## src/rtl/axi_lite_mem_slave.sv

```systemverilog
// AXI-Lite responder backed by a small word-addressed register memory.
// Independent AW/W acceptance, byte-strobe writes, one outstanding read and one outstanding write.
module axi_lite_mem_slave #(
  parameter int DATA_WIDTH = 32,
  parameter int ADDR_WIDTH = 8,
  parameter int RESP_WIDTH = 3,
  parameter int NUM_WORDS  = 16,
  parameter int BASE_ADDR  = 0
) (
  input  logic                    s_axi_aclk,
  input  logic                    s_axi_areset,
  input  logic [ADDR_WIDTH-1:0]   s_axi_awaddr,
  input  logic                    s_axi_awvalid,
  output logic                    s_axi_awready,
  input  logic [DATA_WIDTH-1:0]   s_axi_wdata,
  input  logic [DATA_WIDTH/8:0]   s_axi_wstrb,
  input  logic                    s_axi_wvalid,
  output logic                    s_axi_wready,
  output logic [RESP_WIDTH-1:0]   s_axi_bresp,
  output logic                    s_axi_bvalid,
  input  logic                    s_axi_bready,
  input  logic [ADDR_WIDTH-1:0]   s_axi_araddr,
  input  logic                    s_axi_arvalid,
  output logic                    s_axi_arready,
  output logic [DATA_WIDTH-1:0]   s_axi_rdata,
  output logic [RESP_WIDTH-1:0]   s_axi_rresp,
  output logic                    s_axi_rvalid,
  input  logic                    s_axi_rready
);

  localparam int NB    = DATA_WIDTH / 8;
  localparam int IDX_W = (NUM_WORDS > 1) ? $clog2(NUM_WORDS) : 1;
  localparam logic [RESP_WIDTH-1:0] RESP_OKAY   = RESP_WIDTH'(0);
  localparam logic [RESP_WIDTH-1:0] RESP_SLVERR = RESP_WIDTH'(2);

  typedef enum logic [1:0] {W_IDLE = 2'd0, W_HAVE_A = 2'd1, W_HAVE_D = 2'd2, W_RESP = 2'd3} w_state_t;
  typedef enum logic {R_IDLE = 1'b0, R_DATA = 1'b1} r_state_t;

  function automatic logic in_window(input logic [ADDR_WIDTH-1:0] a);
    logic [31:0] ax;
    ax = 32'(a);
    in_window = (ax >= 32'(BASE_ADDR)) && (ax < (32'(BASE_ADDR) + 32'(4 * NUM_WORDS)));
  endfunction

  function automatic logic [IDX_W-1:0] word_index(input logic [ADDR_WIDTH-1:0] a);
    word_index = IDX_W'((32'(a) - 32'(BASE_ADDR)) >> 2);
  endfunction

  w_state_t w_state_r, w_next_s;
  r_state_t r_state_r, r_next_s;

  logic awready_r, wready_r, bvalid_r, arready_r, rvalid_r;
  logic awready_next_s, wready_next_s, bvalid_next_s, arready_next_s, rvalid_next_s;
  logic [RESP_WIDTH-1:0] bresp_r, rresp_r;
  logic [DATA_WIDTH-1:0] rdata_r;

  logic [ADDR_WIDTH-1:0] aw_addr_r;
  logic [DATA_WIDTH-1:0] wdata_r;
  logic [NB-1:0]         wstrb_r;
  logic [DATA_WIDTH-1:0] mem_r [NUM_WORDS];

  logic aw_hs_s, w_hs_s, ar_hs_s, commit_s;
  logic [ADDR_WIDTH-1:0] c_addr_s;
  logic [DATA_WIDTH-1:0] c_data_s;
  logic [NB-1:0]         c_strb_s;
  logic                  unused_s;

  assign aw_hs_s  = s_axi_awvalid & awready_r;
  assign w_hs_s   = s_axi_wvalid & wready_r;
  assign ar_hs_s  = s_axi_arvalid & arready_r;
  assign unused_s = s_axi_wstrb[NB];

  // State and handshake-output registers; readies stay low while reset is held
  always_ff @(posedge s_axi_aclk) begin
    if (s_axi_areset) begin
      w_state_r <= W_IDLE;
      r_state_r <= R_IDLE;
      awready_r <= 1'b0;
      wready_r  <= 1'b0;
      bvalid_r  <= 1'b0;
      arready_r <= 1'b0;
      rvalid_r  <= 1'b0;
    end else begin
      w_state_r <= w_next_s;
      r_state_r <= r_next_s;
      awready_r <= awready_next_s;
      wready_r  <= wready_next_s;
      bvalid_r  <= bvalid_next_s;
      arready_r <= arready_next_s;
      rvalid_r  <= rvalid_next_s;
    end
  end

  // Next-state logic for both channels
  always_comb begin
    w_next_s = w_state_r;
    case (w_state_r)
      W_IDLE: begin
        if (aw_hs_s && w_hs_s) w_next_s = W_RESP;
        else if (aw_hs_s)      w_next_s = W_HAVE_A;
        else if (w_hs_s)       w_next_s = W_HAVE_D;
        else                   w_next_s = W_IDLE;
      end
      W_HAVE_A: if (w_hs_s)  w_next_s = W_RESP; else w_next_s = W_HAVE_A;
      W_HAVE_D: if (aw_hs_s) w_next_s = W_RESP; else w_next_s = W_HAVE_D;
      W_RESP:   if (bvalid_r && s_axi_bready) w_next_s = W_IDLE; else w_next_s = W_RESP;
      default:  w_next_s = W_IDLE;
    endcase
    r_next_s = r_state_r;
    case (r_state_r)
      R_IDLE:  if (ar_hs_s) r_next_s = R_DATA; else r_next_s = R_IDLE;
      R_DATA:  if (rvalid_r && s_axi_rready) r_next_s = R_IDLE; else r_next_s = R_DATA;
      default: r_next_s = R_IDLE;
    endcase
  end

  // Output decode from the next state so the handshake outputs are registered
  always_comb begin
    awready_next_s = 1'b0;
    wready_next_s  = 1'b0;
    bvalid_next_s  = 1'b0;
    case (w_next_s)
      W_IDLE:   begin awready_next_s = 1'b1; wready_next_s = 1'b1; end
      W_HAVE_A: wready_next_s  = 1'b1;
      W_HAVE_D: awready_next_s = 1'b1;
      W_RESP:   bvalid_next_s  = 1'b1;
      default:  bvalid_next_s  = 1'b0;
    endcase
    arready_next_s = (r_next_s == R_IDLE);
    rvalid_next_s  = (r_next_s == R_DATA);
  end

  // The commit takes whichever half was latched earlier and the other half from the bus
  always_comb begin
    commit_s = (w_state_r != W_RESP) && (w_next_s == W_RESP);
    if (w_state_r == W_HAVE_A) c_addr_s = aw_addr_r; else c_addr_s = s_axi_awaddr;
    if (w_state_r == W_HAVE_D) begin
      c_data_s = wdata_r;
      c_strb_s = wstrb_r;
    end else begin
      c_data_s = s_axi_wdata;
      c_strb_s = s_axi_wstrb[NB-1:0];
    end
  end

  // Write-side latches, memory array and write response
  always_ff @(posedge s_axi_aclk) begin
    if (s_axi_areset) begin
      aw_addr_r <= {ADDR_WIDTH{1'b0}};
      wdata_r   <= {DATA_WIDTH{1'b0}};
      wstrb_r   <= {NB{1'b0}};
      bresp_r   <= RESP_OKAY;
      for (int i = 0; i < NUM_WORDS; i++) mem_r[i] <= {DATA_WIDTH{1'b0}};
    end else begin
      if (aw_hs_s) aw_addr_r <= s_axi_awaddr;
      if (w_hs_s) begin
        wdata_r <= s_axi_wdata;
        wstrb_r <= s_axi_wstrb[NB-1:0];
      end
      if (commit_s) begin
        if (in_window(c_addr_s)) begin
          bresp_r <= RESP_OKAY;
          for (int b = 0; b < NB; b++)
            if (c_strb_s[b]) mem_r[word_index(c_addr_s)][8*b +: 8] <= c_data_s[8*b +: 8];
        end else begin
          bresp_r <= RESP_SLVERR;
        end
      end
    end
  end

  // Read payload; sampling the array here returns the pre-write word on a same-edge commit
  always_ff @(posedge s_axi_aclk) begin
    if (s_axi_areset) begin
      rdata_r <= {DATA_WIDTH{1'b0}};
      rresp_r <= RESP_OKAY;
    end else if (ar_hs_s) begin
      if (in_window(s_axi_araddr)) begin
        rdata_r <= mem_r[word_index(s_axi_araddr)];
        rresp_r <= RESP_OKAY;
      end else begin
        rdata_r <= {DATA_WIDTH{1'b0}};
        rresp_r <= RESP_SLVERR;
      end
    end else begin
      rdata_r <= rdata_r;
      rresp_r <= rresp_r;
    end
  end

  assign s_axi_awready = awready_r;
  assign s_axi_wready  = wready_r;
  assign s_axi_bvalid  = bvalid_r;
  assign s_axi_bresp   = bresp_r;
  assign s_axi_arready = arready_r;
  assign s_axi_rvalid  = rvalid_r;
  assign s_axi_rdata   = rdata_r;
  assign s_axi_rresp   = rresp_r;

endmodule

```

## config.mk

```make
export PLATFORM = ihp-sg13g2
export DESIGN_NAME = axi_lite_mem_slave
export DESIGN_NICKNAME = d
export VERILOG_FILES = /design/src/rtl/axi_lite_mem_slave.sv
export SDC_FILE = /design/constraint.sdc
export NUM_CORES = 1
export LEC_CHECK = 0
export BUFFER_PORTS_ARGS = -buffer_cell sg13g2_buf_4
export CAP_MARGIN = 20
export CORE_AREA = 25 25 362 365
export CTS_BUF_LIST = sg13g2_buf_16
export DETAILED_ROUTE_END_ITERATION = 10
export DIE_AREA = 0 0 387 390
export GPL_TIMING_DRIVEN = 0
export PLACE_DENSITY_LB_ADDON = 0.3
export REMOVE_ABC_BUFFERS = 1
export SYNTH_ARGS = -nofsm -noshare
export SYNTH_HDL_FRONTEND = slang
export SYNTH_SLANG_ARGS = --single-unit
```

## constraint.sdc

```tcl
create_clock -name s_axi_aclk -period 1.46 [get_ports s_axi_aclk]
set_input_delay 0.073 -clock s_axi_aclk [delete_from_list [all_inputs] [get_ports s_axi_aclk]]
set_output_delay 0.073 -clock s_axi_aclk [all_outputs]
set_load 0.01 [all_outputs]
```

==> impl_results.md, run 1 <==
* Status: finished with violations
* Failing checks: fanout limit, setup timing
* Slew headroom at 82.9%
* Share of cells above drive strength 1 at 11.6%
* Synth Warn # at 1
* Pwr/cell area at 564 nW/µm²
* Initial DRC Count at 1204
* P&R area growth vs syn at 23.7%
* Syn Area/Cell at 20.8 µm²
* CTS tree: done
* Hold Path Origin: s_axi_wvalid
* Synth unique cells at 28
* Share of the synthesized area in the top cell type at 51.9%
* Wire per inst at 33.4 µm
* Peak supply drop at 11.7 mV
* I/O Pins at 103
* Critical Path AT at 1.85 ns
* CP peak stage delay at 0.21 ns
* Worst R2R Start: w_state_r[0]
* CP top delay family: buffers and inverters
* Setup violators final at 360
* Crit-path max FO at 8
* Number of synthesized register bits at 595
* GRT Total Usage at 10.3%
* Area leader, netlist: dfrbpq_1
* Worst Reg2Reg Path Length in Cells at 10
* Sw frac at 16.1%
* Max-fanout violation count at 1
* Core Rows at 89
* Internal Power at 32900 µW
* Die width at 387 µm
* Final ANT Viol Nets at 0
* Maximum clock frequency at 619 MHz
* Max Clock Skew at 0.0232 ns
* Post-Syn Area at 56200 µm²
* Switching power at 6330 µW
* Combinational fraction of design power at 5.6%
* Synth Instances at 2694
* Max Used Layer: Metal5
* Crit path time final at 1.62 ns
* N_diodes at 0
* Clk pin slew, worst setup/hold paths at 0.02 ns
* Largest net degree at the start of global routing at 17
* Critical Path Start Type: flop
* WL Metal2 at 63500 µm
* Register-to-Register Setup Slack at -0.16 ns
* Drt pass-1 iters at 4
* Unrepaired setup endpoints after global routing: true
* Initial core utilization at 49.6%
* Worst Path Class, Setup: reg -> reg
* Worst Setup SP: w_state_r[0]
* Post-DR vias/cell at 5.98
* Core area at 113000 µm²
* Sequential power share at 56.8%
* Worst setup EP type: flop
* Metal4 routed WL at 4870 µm
* Top cells by area, synth: dfrbpq_1 52%, mux2_1 19%, nor2b_1 8.6%
* Initial antenna violation count at 0
* Final #Nets at 3728
* Via count at 21900
* Critical Path RT at 1.69 ns
* Number of max-cap violations at 0
* Leakage at 3.25 µW
* DP HPWL at 86300 µm
* Max clock buf depth at 3
* H-Tree Level Count at 4
* Bufs and invs on worst path at 5
* RD Place Congestion at 0.486
* Slowest cell on crit path: dfrbpq_2
* Number of port buffers at 93
* CTS Buf Count at 92
* Routed wl Metal3 at 54000 µm
* Hold Slack at 0.0503 ns
* Top FF cell, synth: dfrbpq_1
* First-pass GRT wire length at 179000 µm
* Residual DRC at 0
* Chip Height at 390 µm
* Worst Hold End: s_axi_wready
* Hold Path Stages at 4
* Final instance area at 69500 µm²
* Sequential share of the synthesized area at 51.9%
* Full die area at 151000 µm²
* Clk sink count at 595
* Fin. Hold Viols at 0
* Reg2reg end: mem_r[2][25]
* Worst-Skew Late Latency at 0.35 ns
* Tap cells at 0
* Area of placed instances at 61100 µm²
* Slew @ Worst Pin at 0.429 ns
* Crit share post-route at 111%
* Path category of the worst min-delay check: in -> reg
* Setup slack after layout at -0.155 ns
* Clock power frac at 37.6%
* Count of pins over their slew limit at 0
* WL final at 123000 µm
* Crit path cell chain: nand2b_2 > buf_8 > buf_16 > mux2_2 > nor2b_2 > buf_1 > nand3_1 > buf_8 > buf_1 > mux2_1
* Vias in the first global route at 22700
* Grt ovf at 0
* Root Driver: buf_16
==> repair_timing <==
action,in CTS,in global routing
setup buffers,113,51
gates resized for setup,149,82
hold buffers,47,2
pin swaps,45,29
endpoints found under the setup margin,570,543
endpoints found under the hold margin,47,1
==> through the flow <==
step	power [µW]	setup TNS (ns)	std cells	utilization [%]	setup WS (ns)
4_1_cts	39100	-8.43	3623	60.6	-0.0895
3_5_place_dp	24300	-697.73	3366	54.0	-1.85
3_3_place_gp	24100	-1340.28	3078	52.1	-4.94
2_1_floorplan	23300	-448.10	2985	-	-0.927
5_1_grt	40000	-32.00	3672	61.4	-0.173
6_report	39200	-16.82	3672	61.4	-0.155
==> metal layers <==
layer   track usage, %  up-vias
Metal2            24.7    10200
Metal5               0        -
Metal4           0.507       16
Metal3            16.8      607
Metal1               -    11100
==> how the worst max path moves through the flow <==
stage / cells after the start / end
6_report: 10 / mem_r[2][25]
5_1_grt: 11 / mem_r[15][2]
4_1_cts: 11 / mem_r[3][10]
3_5_place_dp: 10 / mem_r[0][11]
3_3_place_gp: 4 / s_axi_rdata[15]
2_1_floorplan: 5 / mem_r[10][24]
==> power by group through the flow <==
stage / registers, µW / logic [µW] / clock network, µW
3_3_place_gp: 22400 / 1730 / 0
5_1_grt: 22200 / 2380 / 15400
4_1_cts: 22200 / 2070 / 14800
2_1_floorplan: 22400 / 897 / 0
6_report: 22200 / 2200 / 14700
3_5_place_dp: 22400 / 1880 / 0
==> layout make-up <==
type	count	area, µm²
clock buffers	98	4450
fillers	5340	43700
inverters	8	43.5
multi-input cells	1783	24400
flip-flops and latches	595	29200
tie cells	599	4350
repair buffers	589	7130
==> worst reg2reg max path, stage delays in order, from the launching register on <==
cell	delay [ns]
dfrbpq_2	0.21
nand2b_2	0.15
buf_8	0.11
buf_16	0.07
mux2_2	0.16
nor2b_2	0.18
buf_1	0.11
nand3_1	0.15
buf_8	0.14
buf_1	0.09
mux2_1	0.13
==> layout by cell type (no fill, tap or decap), types with 19 or more instances in the layout <==
cell           Yosys  layout
a21oi_1           44      44
a22oi_1           33      33
buf_1            147     284
buf_16             0     103
buf_2            112      50
buf_4             41     127
buf_8              6      74
dfrbpq_1         595     591
dlygate4sd3_1      0      49
mux2_1           591     581
mux4_1            98      98
nand2_1          177     158
nand2_2            0      19
nand2b_1          96      94
nand3_1           87      87
nor2b_1          532     523
o21ai_1           67      67
tiehi              1     595
==> state kept, by name, indices dropped and copies added, names as in the netlist <==
signal	cells
aw_addr_r	6
mem_r	512
s_axi_arready	1
s_axi_awready	1
s_axi_bresp	1
s_axi_bvalid	1
s_axi_rdata	32
s_axi_rresp	1
s_axi_rvalid	1
s_axi_wready	1
w_state_r	2
wdata_r	32
wstrb_r	4
==> kinds of logic after synthesis <==
kind of cell	count (synthesis)	synth area share, %
multiplexers	689	25.7
AO/OA/AOI/OAI	145	2.46
flip-flops	595	51.9
buffers and inverters	314	5.10
AND/OR/NAND/NOR	949	14.8
other	2	0.0258
==> cell usage after synthesis, types with 3 or more instances <==
master,n
dfrbpq_1,595
mux2_1,591
nor2b_1,532
nand2_1,177
buf_1,147
buf_2,112
mux4_1,98
nand2b_1,96
nand3_1,87
o21ai_1,67
a21oi_1,44
buf_4,41
a22oi_1,33
nor2_1,22
and2_1,15
inv_1,8
buf_8,6
nor3_1,6
nand3b_1,4
nor3_2,3
(Power assumes the default switching activity.)
==> run 2: changes to the inputs <==
--- a/config.mk
+++ b/config.mk
@@ -9,9 +9,11 @@
 export CAP_MARGIN = 20
 export CORE_AREA = 25 25 362 365
 export CTS_BUF_LIST = sg13g2_buf_16
+export CTS_CLUSTER_DIAMETER = 50
 export DETAILED_ROUTE_END_ITERATION = 10
 export DIE_AREA = 0 0 387 390
 export GPL_TIMING_DRIVEN = 0
+export MAX_ROUTING_LAYER = Metal4
 export PLACE_DENSITY_LB_ADDON = 0.3
 export REMOVE_ABC_BUFFERS = 1
 export SYNTH_ARGS = -nofsm -noshare
==> run 2 against run 1 <==
  * The flow still finishes with violations (fanout limit, setup timing)
  * First-iteration DRC count increased by 14%
  * Non-clock buffer count increased by 10
  * Fmax decreased by 1.6%
  * Die area unchanged
  * Sequential share of layout area decreased by 1.4 points
  * Final cell count increased by 3.1%
  * Largest power group unchanged
==> impl_results.md, run 2 (synthesis gave the netlist of run 1 again) <==
* Post-DR vias/cell at 5.87 (was 5.98)
* Chip Height at 390 µm (unchanged)
* Number of max-cap violations at 0 (unchanged)
* Clk sink count at 595 (unchanged)
* Fin. Hold Viols at 0 (unchanged)
* Worst R2R Start: w_state_r[0] (unchanged)
* Worst Hold End: s_axi_bresp[1] (was s_axi_wready)
* DP HPWL at 86300 µm (unchanged)
* Clk pin slew, worst setup/hold paths at 0.02 ns (about the same)
* Die width at 387 µm (unchanged)
* Setup slack after layout at -0.181 ns (was -0.155 ns)
* Worst-Skew Late Latency at 0.37 ns (was 0.35 ns)
* Peak supply drop at 37.8 mV (was 11.7 mV)
* Commonest non-fill, non-tap cells in the layout: 595 x tiehi, 592 x dfrbpq_1, 581 x mux2_1 (was 595 x tiehi, 591 x dfrbpq_1, 581 x mux2_1)
* WL final at 125000 µm (was 123000 µm)
* Pwr/cell area at 614 nW/µm² (was 564 nW/µm²)
* GRT Total Usage at 14.4% (was 10.3%)
* Crit path cell chain: buf_2 > nor3_2 > a22oi_1 > buf_4 > buf_8 > nor2b_2 > buf_2 > nand3_1 > buf_8 > buf_8 > mux2_1 (was nand2b_2 > buf_8 > buf_16 > mux2_2 > nor2b_2 > buf_1 > nand3_1 > buf_8 > buf_1 > mux2_1)
* Setup violators final at 418 (was 360)
* First-pass GRT wire length at 182000 µm (was 179000 µm)
* Slowest cell on crit path: nand3_1 (was dfrbpq_2)
* Hold Path Origin: s_axi_wvalid (unchanged)
* Share of cells above drive strength 1 at 14.5% (was 11.6%)
* Reg2reg end: mem_r[0][26] (was mem_r[2][25])
* Critical Path RT at 1.70 ns (was 1.69 ns)
* Number of port buffers at 93 (unchanged)
* RD Place Congestion at 0.599 (was 0.486)
* Tap cells at 0 (unchanged)
* H-Tree Level Count at 4 (unchanged)
* Maximum clock frequency at 609 MHz (was 619 MHz)
* Worst Path Class, Setup: reg -> reg (unchanged)
* Setup TNS at -21.11 ns (was -16.82 ns)
* Max reg flops at 512 (unchanged)
* Critical Path Start Type: flop (unchanged)
* Count of pins over their slew limit at 0 (unchanged)
* Path category of the worst min-delay check: in -> reg (unchanged)
* Crit share post-route at 112% (was 111%)
* Initial core utilization at 49.6% (unchanged)
* Routed wl Metal3 at 54700 µm (was 54000 µm)
* Residual DRC at 0 (unchanged)
* Final ANT Viol Nets at 0 (unchanged)
* Metal4 routed WL at 5660 µm (was 4870 µm)
* Drt pass-1 iters at 5 (was 4)
* Max Clock Skew at 0.0281 ns (was 0.0232 ns)
* Worst setup EP type: flop (unchanged)
* Grt ovf at 0 (unchanged)
* CP dominant cell by count: buf_8
* Full die area at 151000 µm² (unchanged)
* Final cell count without fillers at 3785 (was 3672)
* Final instance area at 71900 µm² (was 69500 µm²)
* Wire per inst at 33.1 µm (was 33.4 µm)
* Failing checks: fanout limit, setup timing (unchanged)
* Leakage at 3.17 µW (was 3.25 µW)
* CTS Buf Count at 118 (was 92)
* P&R area growth vs syn at 28.0% (was 23.7%)
* Root Driver: buf_16 (unchanged)
* Initial antenna violation count at 1 (was 0)
* Max clock buf depth at 3 (unchanged)
* Status: finished with violations (unchanged)
* Largest net degree at the start of global routing at 17 (unchanged)
* Leading cell type in the layout, fill and taps excluded: tiehi (unchanged)
* Utilization after layout at 63.5% (was 61.4%)
* Crit path time final at 1.64 ns (was 1.62 ns)
* Power Total at 44200 µW (was 39200 µW)
* CTS tree: done (unchanged)
* Register bank with the most flops: mem_r (unchanged)
* Worst Reg2Reg Path Length in Cells at 11 (was 10)
* Max-fanout violation count at 1 (unchanged)
* WL Metal2 at 64900 µm (was 63500 µm)
* Register-to-Register Setup Slack at -0.18 ns (was -0.16 ns)
* Critical Path AT at 1.88 ns (was 1.85 ns)
* Area of placed instances at 61100 µm² (unchanged)
* Placed Cells at 3366 (unchanged)
* Slew @ Worst Pin at 0.442 ns (was 0.429 ns)
* Hold Path Stages at 4 (unchanged)
* I/O Pins at 103 (unchanged)
* Final #Nets at 3764 (was 3728)
* Core Rows at 89 (unchanged)
* Unrepaired setup endpoints after global routing: true (unchanged)
* Core area at 113000 µm² (unchanged)
* Via count at 22200 (was 21900)
* CP peak stage delay at 0.20 ns (was 0.21 ns)
* Initial DRC Count at 1371 (was 1204)
* Slew headroom at 82.4% (was 82.9%)
* Vias in the first global route at 23300 (was 22700)
* Crit-path max FO at 4 (was 8)
[run 2: layer usage]
metal   up-vias  track usage (%)  part of all wire [%]
Metal1    11300                -                     -
Metal2    10300             24.7                    52
Metal3      630             17.0                    44
Metal4        0            0.661                   4.5
Metal5        -                -                     0
[run 2: through the flow]
stage / setup WS, ns / hold WS (ns)
finish: -0.181 / 0.0801
global route: -0.211 / 0.0241
CTS: -0.0249 / 0.0166
detailed placement: -1.85 / 0.251
global placement: -4.94 / 0.248
floorplan: -0.927 / 0.126
[run 2: worst max-delay path by stage]
stage,startpoint,endpoint,depth (start not counted)
after floorplan,w_state_r[0],mem_r[10][24],5
after global placement,s_axi_areset,s_axi_rdata[15],4
after detailed placement,s_axi_areset,mem_r[0][11],10
after CTS,w_state_r[0],mem_r[14][29],9
after global routing,w_state_r[0],mem_r[0][29],9
final,w_state_r[0],mem_r[0][26],11
[run 2: layout make-up]
cell class	instances	area (µm²)
Inverter	8	43.5
Antenna cell	1	5.44
Multi-Input combinational cell	1783	24400
Fill cell	5159	41300
Clock inverter	67	555
Clock buffer	133	6030
Sequential cell	595	29200
Tie cell	599	4350
Timing Repair Buffer	599	7360
[run 2: repair_timing]
| item | CTS | global route |
|---|---|---|
| gates cloned | 0 | 0 |
| hold endpoints to repair | 47 | 0 |
| setup buffers | 114 | 60 |
| gates resized for setup | 152 | 100 |
| endpoints found under the setup margin | 570 | 556 |
| hold buffers | 49 | 0 |
| pin swaps | 53 | 28 |
[run 2: worst max-delay path: cells and delay by family (launching register included)]
kind	cells	cell delay, ns
AOI/OAI and AO/OA	1	0.16
buffers and inverters	6	0.65
DFF	1	0.19
muxes	1	0.13
and+or+nand+nor	3	0.39
[run 2: power by group]
group          switching [µW]  internal [µW]
Sequential               37.4          22200
Clock                    6180          13500
Combinational            1310            943
==> run 3: changes to the inputs <==
--- a/config.mk
+++ b/config.mk
@@ -12,10 +12,12 @@
 export CTS_CLUSTER_DIAMETER = 50
 export DETAILED_ROUTE_END_ITERATION = 10
 export DIE_AREA = 0 0 387 390
+export GPL_ROUTABILITY_DRIVEN = 0
 export GPL_TIMING_DRIVEN = 0
 export MAX_ROUTING_LAYER = Metal4
-export PLACE_DENSITY_LB_ADDON = 0.3
+export PLACE_DENSITY = 0.68
 export REMOVE_ABC_BUFFERS = 1
+export SLEW_MARGIN = 20
 export SYNTH_ARGS = -nofsm -noshare
 export SYNTH_HDL_FRONTEND = slang
 export SYNTH_SLANG_ARGS = --single-unit
==> run 3 against run 2 <==
  * The run still ends with fanout limit, setup timing unresolved
  * Core utilization shrank 0.39 points
  * Sequential power is essentially flat
  * First-iteration DRC count shrank 28%
  * Combinational power shrank 2%
  * Critical path type unchanged
  * Critical endpoint is now mem_r[13][14]
  * Largest cell class unchanged
==> impl_results.md, run 3 (synthesis gave the netlist of run 1 again) <==
* Commonest non-fill, non-tap cells in the layout: 595 x tiehi, 592 x dfrbpq_1, 582 x mux2_1 (was 595 x tiehi, 592 x dfrbpq_1, 581 x mux2_1)
* Crit share post-route at 108% (was 112%)
* Max reg flops at 512 (unchanged)
* Die width at 387 µm (unchanged)
* Area of placed instances at 61100 µm² (about the same)
* Crit path time final at 1.58 ns (was 1.64 ns)
* CTS tree: done (unchanged)
* Vias in the first global route at 23500 (was 23300)
* Bufs and invs on worst path at 5 (was 6)
* Status: finished with violations (unchanged)
* Worst Reg2Reg Path Length in Cells at 10 (was 11)
* Clk sink count at 595 (unchanged)
* Number of max-cap violations at 0 (unchanged)
* Clk pin slew, worst setup/hold paths at 0.02 ns (about the same)
* GRT Total Usage at 14.4% (about the same)
* Chip Height at 390 µm (unchanged)
* Critical Path AT at 1.81 ns (was 1.88 ns)
* Largest net degree at the start of global routing at 17 (unchanged)
* Post-DR vias/cell at 5.79 (was 5.87)
* Worst Setup EP: mem_r[13][14] (was mem_r[0][26])
* Final instance area at 71400 µm² (was 71900 µm²)
* Hold Slack at 0.102 ns (was 0.0801 ns)
* Setup violators final at 468 (was 418)
* Max clock buf depth at 3 (unchanged)
* Crit path depth at 10 (was 11)
* Wire per inst at 32.6 µm (was 33.1 µm)
* Crit-path max FO at 8 (was 4)
* Final ANT Viol Nets at 0 (unchanged)
* Crit path cell chain: buf_2 > nor3_2 > a22oi_1 > buf_8 > buf_8 > nor3_2 > buf_2 > nand3_1 > buf_8 > mux2_1 (was buf_2 > nor3_2 > a22oi_1 > buf_4 > buf_8 > nor2b_2 > buf_2 > nand3_1 > buf_8 > buf_8 > mux2_1)
* CP top delay family: buffers and inverters (unchanged)
* Full die area at 151000 µm² (unchanged)
* Register-to-Register Setup Slack at -0.12 ns (was -0.18 ns)
* Slew headroom at 80.0% (was 82.4%)
* H-Tree Level Count at 4 (unchanged)
* CP peak stage delay at 0.19 ns (was 0.20 ns)
* N_diodes at 0 (was 1)
* Final #Nets at 3729 (was 3764)
* Critical Path Start Type: flop (unchanged)
* Final cell count without fillers at 3757 (was 3785)
* Peak supply drop at 18.4 mV (was 37.8 mV)
* CP dominant cell by count: buf_8 (unchanged)
* CTS Buf Count at 120 (was 118)
* Slowest cell on crit path: dfrbpq_2 (was nand3_1)
* P&R area growth vs syn at 27.2% (was 28.0%)
* Worst Setup SP: w_state_r[0] (unchanged)
* Core Rows at 89 (unchanged)
* Root Driver: buf_16 (unchanged)
* Reg2reg end: mem_r[13][14] (was mem_r[0][26])
* Drt pass-1 iters at 5 (unchanged)
* Via count at 21800 (was 22200)
* First-pass GRT wire length at 182000 µm (about the same)
* Initial DRC Count at 986 (was 1371)
* Maximum clock frequency at 633 MHz (was 609 MHz)
* Worst-Skew Late Latency at 0.36 ns (was 0.37 ns)
* I/O Pins at 103 (unchanged)
* Worst Path Class, Setup: reg -> reg (unchanged)
* Path category of the worst min-delay check: in -> reg (unchanged)
* Initial core utilization at 49.6% (unchanged)
* Max-fanout violation count at 1 (unchanged)
* Setup slack after layout at -0.121 ns (was -0.181 ns)
* Number of port buffers at 93 (unchanged)
* Slew @ Worst Pin at 0.503 ns (was 0.442 ns)
* Failing checks: fanout limit, setup timing (unchanged)
* Tap cells at 0 (unchanged)
* Residual DRC at 0 (unchanged)
* Register bank with the most flops: mem_r (unchanged)
* Max Clock Skew at 0.0121 ns (was 0.0281 ns)
* Leading cell type in the layout, fill and taps excluded: tiehi (unchanged)
* Core area at 113000 µm² (unchanged)
* Grt ovf at 0 (unchanged)
* Unrepaired setup endpoints after global routing: true (unchanged)
* Setup TNS at -23.16 ns (was -21.11 ns)
* Initial antenna violation count at 0 (was 1)
* Pwr/cell area at 623 nW/µm² (was 614 nW/µm²)
* Share of cells above drive strength 1 at 13.5% (was 14.5%)
* DP HPWL at 86700 µm (was 86300 µm)
* Worst R2R Start: w_state_r[0] (unchanged)
* WL final at 122000 µm (was 125000 µm)
* Fin. Hold Viols at 0 (unchanged)
* Critical Path RT at 1.69 ns (was 1.70 ns)
* Count of pins over their slew limit at 0 (unchanged)
* Worst setup EP type: flop (unchanged)
* Placed Cells at 3362 (was 3366)
* Utilization after layout at 63.1% (was 63.5%)
* Leakage at 3.17 µW (about the same)
==> run 3: cell count changes in the layout (fill, tap and decap cells not counted), sizes merged <==
cell,change
antennanp,-1
inv,+7
buf,-34
==> run 3: worst register-to-register path: cells and delay by family, from the launching register on <==
kind	cells	stage delay [ns]
AO/OA/AOI/OAI	1	0.19
flip-flops	1	0.19
AND/OR/NAND/NOR	3	0.35
multiplexers	1	0.15
buffers and inverters	5	0.57
==> run 3: worst min-delay path by stage <==
stage / slack (ns) / startpoint / cells after the start / endpoint
after floorplan: 0.13 / s_axi_areset / 1 / aw_addr_r[2]
after detailed placement: 0.25 / s_axi_wdata[19] / 3 / wdata_r[19]
final: 0.10 / s_axi_awvalid / 4 / aw_addr_r[7]
after global placement: 0.25 / s_axi_wdata[10] / 3 / wdata_r[10]
after global routing: 0.07 / s_axi_awvalid / 4 / aw_addr_r[7]
after CTS: 0.04 / s_axi_awvalid / 4 / aw_addr_r[7]
==> run 3: metrics by stage <==
| stage | total power [µW] | setup slack [ns] |
|---|---|---|
| 6_report | 44500 | -0.121 |
| 5_1_grt | 45400 | -0.163 |
| 4_1_cts | 44500 | -0.0799 |
| 3_5_place_dp | 24300 | -1.59 |
| 3_3_place_gp | 24100 | -4.65 |
| 2_1_floorplan | 23300 | -0.927 |
==> run 3: repair_timing <==
action / CTS / global route
endpoints found under the setup margin: 572 / 535
endpoints found under the hold margin: 47 / 0
setup buffers: 111 / 32
resized for setup: 173 / 36
pin swaps: 61 / 23
hold buffers: 49 / 0
==> run 3: final cells by class <==
cell class | count | area [µm²]
tie cells | 599 | 4350
clock inverters | 74 | 590
clock buffers | 136 | 6170
flip-flops and latches | 595 | 29200
multi-input cells | 1783 | 24300
inverters | 8 | 43.5
fillers | 5244 | 41800
repair buffers | 562 | 6790
==> run 3: report_power, final <==
group          switching [µW]  total (µW)  internal (µW)
clock                    6270       20100          13800
combinational            1300        2210            910
sequential               35.5       22200          22200
total                    7600       44500          36900
==> run 3: metal layers <==
metal | up-vias | share of wire (%) | GRT usage [%] | wire, µm
Metal2 | 10200 | 52 | 24.5 | 63800
Metal1 | 11200 | - | - | -
Metal5 | - | 0 | - | 0
Metal4 | 0 | 3.0 | 0.504 | 3620
Metal3 | 421 | 45 | 17.4 | 55100
